===== config.mk =====
export PLATFORM = asap7
export DESIGN_NAME = insn_fetch_ctrl_flat
export DESIGN_NICKNAME = d
export VERILOG_FILES = /design/src/rtl/insn_fetch_if.sv /design/src/rtl/insn_fetch_ctrl.sv /design/src/flat_wrapper.sv
export SDC_FILE = /design/constraint.sdc
export NUM_CORES = 1
export LEC_CHECK = 0
export ABC_AREA = 1
export BUFFER_PORTS_ARGS = -buffer_cell BUFx2_ASAP7_75t_R
export CAP_MARGIN = 20
export CORE_UTILIZATION = 60
export CORNER = BC
export DETAILED_ROUTE_END_ITERATION = 6
export PLACE_DENSITY = 0.9
export SKIP_CTS_REPAIR_TIMING = 1
export SYNTH_ARGS = -nofsm -noshare
export SYNTH_HDL_FRONTEND = slang
export SYNTH_SLANG_ARGS = --single-unit

===== constraint.sdc =====
# times in ps, capacitances in fF
create_clock -name clk -period 368 [get_ports clk]
set_input_delay 18.4 -clock clk [delete_from_list [all_inputs] [get_ports clk]]
set_output_delay 18.4 -clock clk [all_outputs]
set_load 2 [all_outputs]

===== src/rtl/insn_fetch_if.sv =====
// Fetch-controller bus bundle: instruction-memory read port plus decoder-facing
// instruction handshake.
interface insn_fetch_if #(
  parameter int LEN_INSN = 32,
  parameter int LEN_ADDR = 16
);
  logic                mem_req;
  logic [LEN_ADDR-1:0] mem_addr;
  logic                mem_ack;
  logic [LEN_INSN-1:0] mem_rdata;
  logic [LEN_INSN-1:0] insn_o;
  logic [LEN_ADDR-1:0] pc_o;
  logic                insn_valid;
  logic                insn_ready;

  modport master (
    output mem_req, mem_addr, insn_o, pc_o, insn_valid,
    input  mem_ack, mem_rdata, insn_ready
  );

  modport slave (
    input  mem_req, mem_addr, insn_o, pc_o, insn_valid,
    output mem_ack, mem_rdata, insn_ready
  );
endinterface


===== src/rtl/insn_fetch_ctrl.sv =====
// Single-outstanding instruction fetch controller: IDLE/FETCH/VALID FSM with
// redirect handling that lets an un-acked request finish before retargeting.
module insn_fetch_ctrl #(
  parameter int                  LEN_INSN = 32,
  parameter int                  LEN_ADDR = 16,
  parameter logic [LEN_ADDR-1:0] RESET_PC = '0
) (
  input  logic                clk,
  input  logic                rst,
  input  logic                run,
  input  logic                redirect,
  input  logic [LEN_ADDR-1:0] redirect_pc,
  output logic [15:0]         fetch_count,
  insn_fetch_if.master        bus
);

  typedef enum logic [1:0] {IDLE, FETCH, VALID} state_t;

  state_t              state, state_n;
  logic [LEN_ADDR-1:0] pc, pc_n;
  logic [LEN_ADDR-1:0] kaddr, kaddr_n;
  logic                kill, kill_n;
  logic [LEN_INSN-1:0] insn_q, insn_n;
  logic [LEN_ADDR-1:0] pc_q, pco_n;
  logic [15:0]         cnt, cnt_n;

  always_ff @(posedge clk or negedge rst) begin
    if (!rst) begin
      state  <= IDLE;
      pc     <= RESET_PC;
      kaddr  <= RESET_PC;
      kill   <= 1'b0;
      insn_q <= '0;
      pc_q   <= '0;
      cnt    <= '0;
    end else begin
      state  <= state_n;
      pc     <= pc_n;
      kaddr  <= kaddr_n;
      kill   <= kill_n;
      insn_q <= insn_n;
      pc_q   <= pco_n;
      cnt    <= cnt_n;
    end
  end

  always_comb begin
    state_n = state;
    pc_n    = pc;
    kaddr_n = kaddr;
    kill_n  = kill;
    insn_n  = insn_q;
    pco_n   = pc_q;
    cnt_n   = cnt;
    unique case (state)
      IDLE: begin
        if (redirect) pc_n = redirect_pc;
        if (run) state_n = FETCH;
      end
      FETCH: begin
        if (redirect) begin
          pc_n = redirect_pc;
          if (bus.mem_ack) begin
            kill_n  = 1'b0;
            state_n = run ? FETCH : IDLE;
          end else if (!kill) begin
            // park the in-flight address so the bus stays stable until the ack
            kill_n  = 1'b1;
            kaddr_n = pc;
          end
        end else if (bus.mem_ack) begin
          if (kill) begin
            kill_n  = 1'b0;
            state_n = run ? FETCH : IDLE;
          end else begin
            insn_n  = bus.mem_rdata;
            pco_n   = pc;
            pc_n    = pc + LEN_ADDR'(1);
            state_n = VALID;
          end
        end
      end
      VALID: begin
        if (redirect) begin
          pc_n    = redirect_pc;
          state_n = run ? FETCH : IDLE;
        end else if (bus.insn_ready) begin
          cnt_n   = cnt + 16'd1;
          state_n = run ? FETCH : IDLE;
        end
      end
      default: state_n = IDLE;
    endcase
  end

  assign bus.mem_req    = (state == FETCH);
  assign bus.mem_addr   = kill ? kaddr : pc;
  assign bus.insn_valid = (state == VALID);
  assign bus.insn_o     = insn_q;
  assign bus.pc_o       = pc_q;
  assign fetch_count    = cnt;

endmodule


===== src/flat_wrapper.sv =====
// flat-port wrapper written by rule: the top's interface ports become plain ports
module insn_fetch_ctrl_flat 
#(
  parameter int                  LEN_INSN = 32,
  parameter int                  LEN_ADDR = 16,
  parameter logic [LEN_ADDR-1:0] RESET_PC = '0
)
  (clk, rst, run, redirect, redirect_pc, fetch_count, bus_mem_req, bus_mem_addr, bus_insn_o, bus_pc_o, bus_insn_valid, bus_mem_ack, bus_mem_rdata, bus_insn_ready);
  insn_fetch_if #(.LEN_INSN(LEN_INSN), .LEN_ADDR(LEN_ADDR)) bus_i ();
  input  logic clk;
  input  logic rst;
  input  logic run;
  input  logic redirect;
  input  logic [LEN_ADDR-1:0] redirect_pc;
  output logic [15:0] fetch_count;
  output wire logic [$bits(bus_i.mem_req)-1:0] bus_mem_req;
  output wire logic [$bits(bus_i.mem_addr)-1:0] bus_mem_addr;
  output wire logic [$bits(bus_i.insn_o)-1:0] bus_insn_o;
  output wire logic [$bits(bus_i.pc_o)-1:0] bus_pc_o;
  output wire logic [$bits(bus_i.insn_valid)-1:0] bus_insn_valid;
  input wire logic [$bits(bus_i.mem_ack)-1:0] bus_mem_ack;
  input wire logic [$bits(bus_i.mem_rdata)-1:0] bus_mem_rdata;
  input wire logic [$bits(bus_i.insn_ready)-1:0] bus_insn_ready;
  assign bus_mem_req = bus_i.mem_req;
  assign bus_mem_addr = bus_i.mem_addr;
  assign bus_insn_o = bus_i.insn_o;
  assign bus_pc_o = bus_i.pc_o;
  assign bus_insn_valid = bus_i.insn_valid;
  assign bus_i.mem_ack = bus_mem_ack;
  assign bus_i.mem_rdata = bus_mem_rdata;
  assign bus_i.insn_ready = bus_insn_ready;
  insn_fetch_ctrl #(.LEN_INSN(LEN_INSN), .LEN_ADDR(LEN_ADDR), .RESET_PC(RESET_PC)) u_core (.clk(clk), .rst(rst), .run(run), .redirect(redirect), .redirect_pc(redirect_pc), .fetch_count(fetch_count), .bus(bus_i));
endmodule

---- After elaboration in Yosys (flattened, before gate mapping) ----
Cells that the tools add are included.
operators by class
  bitwise logic cells ..................... 3
  mux-type cells .......................... 18
  $add $sub $neg .......................... 2
  reductions and logical operators ........ 10
  eq/ne operators ......................... 8
operators by type and width
  cell                                                             count
  16-bit 2-to-1 mux                                                5
  16-bit by 1-bit adder with 16-bit output, second input constant  2
  16-bit one-hot mux with 2 select lines                           1
  2-bit 2-to-1 mux                                                 7
  3-bit AND reduction                                              3
  4-bit AND reduction                                              2
  3-bit by 2-bit != test with 1-bit output, second input constant  2
  2-bit one-hot mux with 3 select lines                            1
  1-bit 2-to-1 mux                                                 4
  2-bit by 1-bit != test with 1-bit output, second input constant  2
  2-bit nonzero test                                               2
  3-bit != test, second input constant                             1
  1-bit NOT                                                        3
  2-bit by 1-bit == test with 1-bit output, second input constant  1
  2-bit == test, second input constant                             1
  2-bit logical NOT                                                1
  2-bit != test, second input constant                             1
  2-bit AND reduction                                              1
  2-bit OR reduction                                               1
word-level totals
  logic and storage cells ................. 48
  output and inout bits ................... 82
  input port bits ......................... 54
  flip-flop bits (word level) ............. 99

---- Logic depth before layout (Yosys ltp) ----
  depth after elaboration ................. 5
  gate-level depth with buffers ........... 8
  mapped depth without buffers ............ 8

---- Worst setup path before layout ----
No wires, ideal clock.
  kind .................................... register to register
  from .................................... reg u_core.state[1]
  to ...................................... reg u_core.pc[3]
  data required time ...................... 352.4 ps
  arrival time ............................ 177.0 ps
  clock period less this slack ............ 192.6 ps
  library setup time ...................... 15.6 ps
  cell stages (with the launch flop) ...... 8
  buffers on the path ..................... 1
  setup slack ............................. 175.4 ps
  cell sequence ........................... DFFASRHQNx1 -> INVx3 -> NOR2x2 -> NAND2x2 -> INVx2 -> BUFx3 -> AO21x1 -> AOI22x1
on the way
  elaborated cells between the ends (all ways) .. 10
  those cells by class .................... eq/ne: 5; mux: 1; reduce/logical: 4
RTL lines
  element                                                RTL line               text
  start, declared                                        insn_fetch_ctrl.sv:19  state_t state, state_n;
  start signal, assigned                                 insn_fetch_ctrl.sv:37  state <= state_n;
  2-bit by 1-bit == test with 1-bit output *             n/a
  named net bus_mem_req                                  flat_wrapper.sv:16     output wire logic [$bits(bus_i.mem_req)-1:0] bus_mem_req;
  3-bit != test (no line), or another cell as far along  n/a
  4-bit AND reduction (no line)                          n/a
  end signal, assigned                                   insn_fetch_ctrl.sv:38  pc <= pc_n;
  end, declared                                          insn_fetch_ctrl.sv:20  logic [LEN_ADDR-1:0] pc, pc_n;
Mark *: on every way through the listed nets, which the timed path passes. The rest lies on a longest branch.
A chain may end at the register's enable or synchronous reset.

---- Final worst setup path ----
  from .................................... reg u_core.kill
  to ...................................... out bus_mem_addr[3]
on the way
  cells in the longest elaborated chain, start to end .. 1
ends and longest elaborated chain
  element                 RTL line               text
  start, declared         insn_fetch_ctrl.sv:22  logic kill, kill_n;
  start signal, assigned  insn_fetch_ctrl.sv:40  kill <= kill_n;
  16-bit 2-to-1 mux       n/a
  end, declared           flat_wrapper.sv:17     output wire logic [$bits(bus_i.mem_addr)-1:0] bus_mem_addr;
No other way between the ends.

==> qor.csv <==
metric;value;unit
status;complete, but fails checks;
violations;negative hold slack;
setup_ws;104;ps
die_h;13.4;um
timing.critical_path.cells;INVx1 > AO21x1 > INVx1 > BUFx2;
cts_tree;built;
dieWidth;13.4;um
post_synth_and_or_nand_nor_area_fraction;21.2;%
final_util;77.5;%
yosysTopAreaCellShare;47.9;%
cap_violations;0;
drt.antenna.violating_nets;0;
critPathMaxStageDelay;79;ps
power-per-cell-area;20800;nW/um2
htree_num_levels;3;
hold_class;in -> async;
fmax;3790;MHz
drtPass1Iterations;4;
syn_area_per_cell;0.134;um2
drt-initial-drc-count;169;
r2r_slack;105;ps
clk_latency;49;ps
max-vdd-ir-drop;8.02;mV
yosysWarningCount;1;
cts.clk_slew.worst_paths;21;ps
grt_max_degree;51;
grt_pass1_vias;5358;
grt_pass1_wl;2.50;mm
globalRouteOverflowTotal;0;
finalHoldViolations;8;
area_growth;27.6;%
multiInputGateArea;33.2;um2
drc;0;
cp-start-kind;flip-flop;
ios;136;
synth_xor_area_share;2.45;%
rows;42;
drt-vias-per-instance;6.34;
cts_sinks;99;
synth_comb_area_leader;simple AND/OR/NAND/NOR gates;
cp.arrival;246;ps
worst-path-stages;4;
endpoint;bus_mem_addr[3];
ys_seq_area_share;47.9;%
wl;1.74;mm
cts_buffers;9;
swShare;41.4;%
fin_worst_skew;3.47;ps
hold_slack;-3.61;ps
setup.worst_path.start;u_core.kill$_DFFE_PN0P_;
vias;6129;
synthCells;585;
r2r.worst_path.cells;6;
dp_hpwl;1.21;mm
slew_violations;0;
clockBufferDepth;2;
fin_nets;932;
worst_setup_path_end_kind;output pin;
r2r-start;u_core.kill$_DFFE_PN0P_;
relSlewSlack;44.0;%
synth_seq_cells;99;
gp_congestion;0.612;
fill_cells;562;
p_int;1.22;mW
pwr-share-clk;11.3;%
min_period_over_period;71.7;%
synth_compound_area_share;18.7;%
p_leak;46.5;nW
port_buffers;135;
cp.required;350;ps
ys_types;28;
power_frac_comb;50.7;%
antennaDiodeCount;0;
path_delay_family;buffers and inverters;
netlist_top_cells_area;DFFASRHQNx1, AO21x1, NOR2x1;
synth-adder-area-share;0;%
core;129;um2
timing.rr.end;u_core.pc[14]$_DFFE_PN0P_;
synth_area;78.4;um2
drt-wirelength-per-cell;1.80;um
path_max_fanout;19;
worst_path_max_delay_cell;DFFASRHQNx1;
cts-root-buf;BUFx4;
place_ws;112;ps
setup_viol;0;
fin_setup_tns;0;ps
die_area;180;um2
period_minus_slack;264;ps
p_seq_share;38.0;%
rsz0062_at_grt;no;
drive_gt1_share;32.4;%
track_usage;10.8;%
switchingPower;863;uW
cp_common_cell;INVx1;
start_util;60.7;%
max_slew.worst_pin.slew;179;ps
path_class;reg -> out;
register_area;37.5;um2
synth_top_area_cell;DFFASRHQNx1;
cp_num_buf_inv;3;
[per-stage QoR]
stage / hold WS [ps] / cells / cell area, um2 / power, mW
floorplan: 1.50 / 683 / 82.7 / 1.59
global placement: 34.8 / 873 / 92.7 / 1.81
detailed placement: 35.5 / 873 / 92.7 / 1.83
CTS: -20.3 / 889 / 94.4 / 2.06
global route: 0.600 / 967 / 100 / 2.16
finish: -3.61 / 967 / 100 / 2.08
[how the worst min path moves through the flow]
stage | start | to | slack, ps
after floorplan | rst | u_core.bus.insn_o[0]$_DFFE_PN0P_ | 1
after global placement | redirect_pc[9] | u_core.pc[9]$_DFFE_PN0P_ | 35
after detailed placement | redirect_pc[9] | u_core.pc[9]$_DFFE_PN0P_ | 36
after CTS | redirect_pc[7] | u_core.pc[7]$_DFFE_PN0P_ | -20
after global routing | bus_mem_rdata[9] | u_core.bus.insn_o[9]$_DFFE_PN0P_ | 0.6
final | rst | u_core.fetch_count[14]$_DFFE_PN0P_ | -4
[synth_stat cells (all sizes together)]
cell,n
NAND2,36
OR4,1
TIEHI,1
XOR2,12
BUF,35
AND4,2
NAND3,6
OA21,8
AOI22,3
AO21,100
OAI21,24
DFFASRHQN,99
OR3,1
AOI221,1
OAI22,1
AND2,26
AND3,37
NOR2,72
AO32,1
INV,106
NOR3,1
AOI21,12
[cells in the final DEF, fill, tap and decap left out]
master / synthesis / layout
AND3x1: 37 / 37
NAND2x2: 2 / 2
INVx2: 1 / 1
NOR2x2: 1 / 1
OR4x1: 1 / 1
AOI22x1: 3 / 3
NOR3x1: 1 / 1
NAND3x1: 6 / 6
OR3x1: 1 / 1
OAI21x1: 24 / 24
BUFx2: 22 / 213
BUFx3: 10 / 5
BUFx8: 0 / 1
NOR2x1: 71 / 71
OA21x2: 8 / 8
INVx5: 0 / 1
INVx4: 0 / 1
NAND2x1: 34 / 34
AND2x2: 26 / 26
XOR2x2: 12 / 12
TIEHIx1: 1 / 99
AO21x1: 100 / 100
OAI22x1: 1 / 1
BUFx12: 0 / 1
AOI21x1: 12 / 12
DFFASRHQNx1: 99 / 99
BUFx4: 0 / 9
INVx1: 104 / 104
AOI221x1: 1 / 1
AND4x1: 2 / 2
AO32x1: 1 / 1
INVx3: 1 / 4
BUFx6f: 3 / 1
[sequential cells by signal, summed over array words and instances (netlist names)]
| name | count |
|---|---|
| u_core.bus.pc_o | 16 |
| u_core.fetch_count | 16 |
| u_core.pc | 16 |
| u_core.kill | 1 |
| u_core.kaddr | 16 |
| u_core.state | 2 |
| u_core.bus.insn_o | 32 |
[metal layers]
| metal | routed length, um | GRT usage (%) |
|---|---|---|
| M7 | 0 | 0 |
| M6 | 0 | 0 |
| M5 | 66 | 3.64 |
| M4 | 199 | 3.06 |
| M3 | 923 | 22.6 |
| M2 | 549 | 23.6 |
[cell type report]
class,instances,share of cell area [%]
Sequential cell,99,37.5
Clock buffer,11,1.33
Tie cell,99,4.33
Multi-Input combinational cell,344,33.2
Timing Repair Buffer,219,16.1
Inverter,106,4.68
Clock inverter,5,0.408
Tap cell,84,2.45
[power by group through the flow]
stage,Combinational [mW],Clock (mW),Sequential (mW)
floorplan,0.856,0,0.731
global placement,1.01,0,0.798
detailed placement,1.03,0,0.802
CTS,1.03,0.238,0.790
global route,1.10,0.251,0.802
finish,1.06,0.236,0.791
[worst reg2reg max path: stages, from the launching register on]
cell and delay, ps:
DFFASRHQNx1 79, AO21x1 35, NAND2x1 38, INVx1 38, BUFx3 33, OAI21x1 16
OAI21x1 12
[cells by family (layout without fill, tap and decap cells)]
group / Yosys count / in the layout
compound gates: 150 / 150
xor+xnor: 12 / 12
buf+inv: 141 / 341
flops: 99 / 99
other cells: 1 / 99
simple gates: 182 / 182
(Power assumes the default switching activity.)
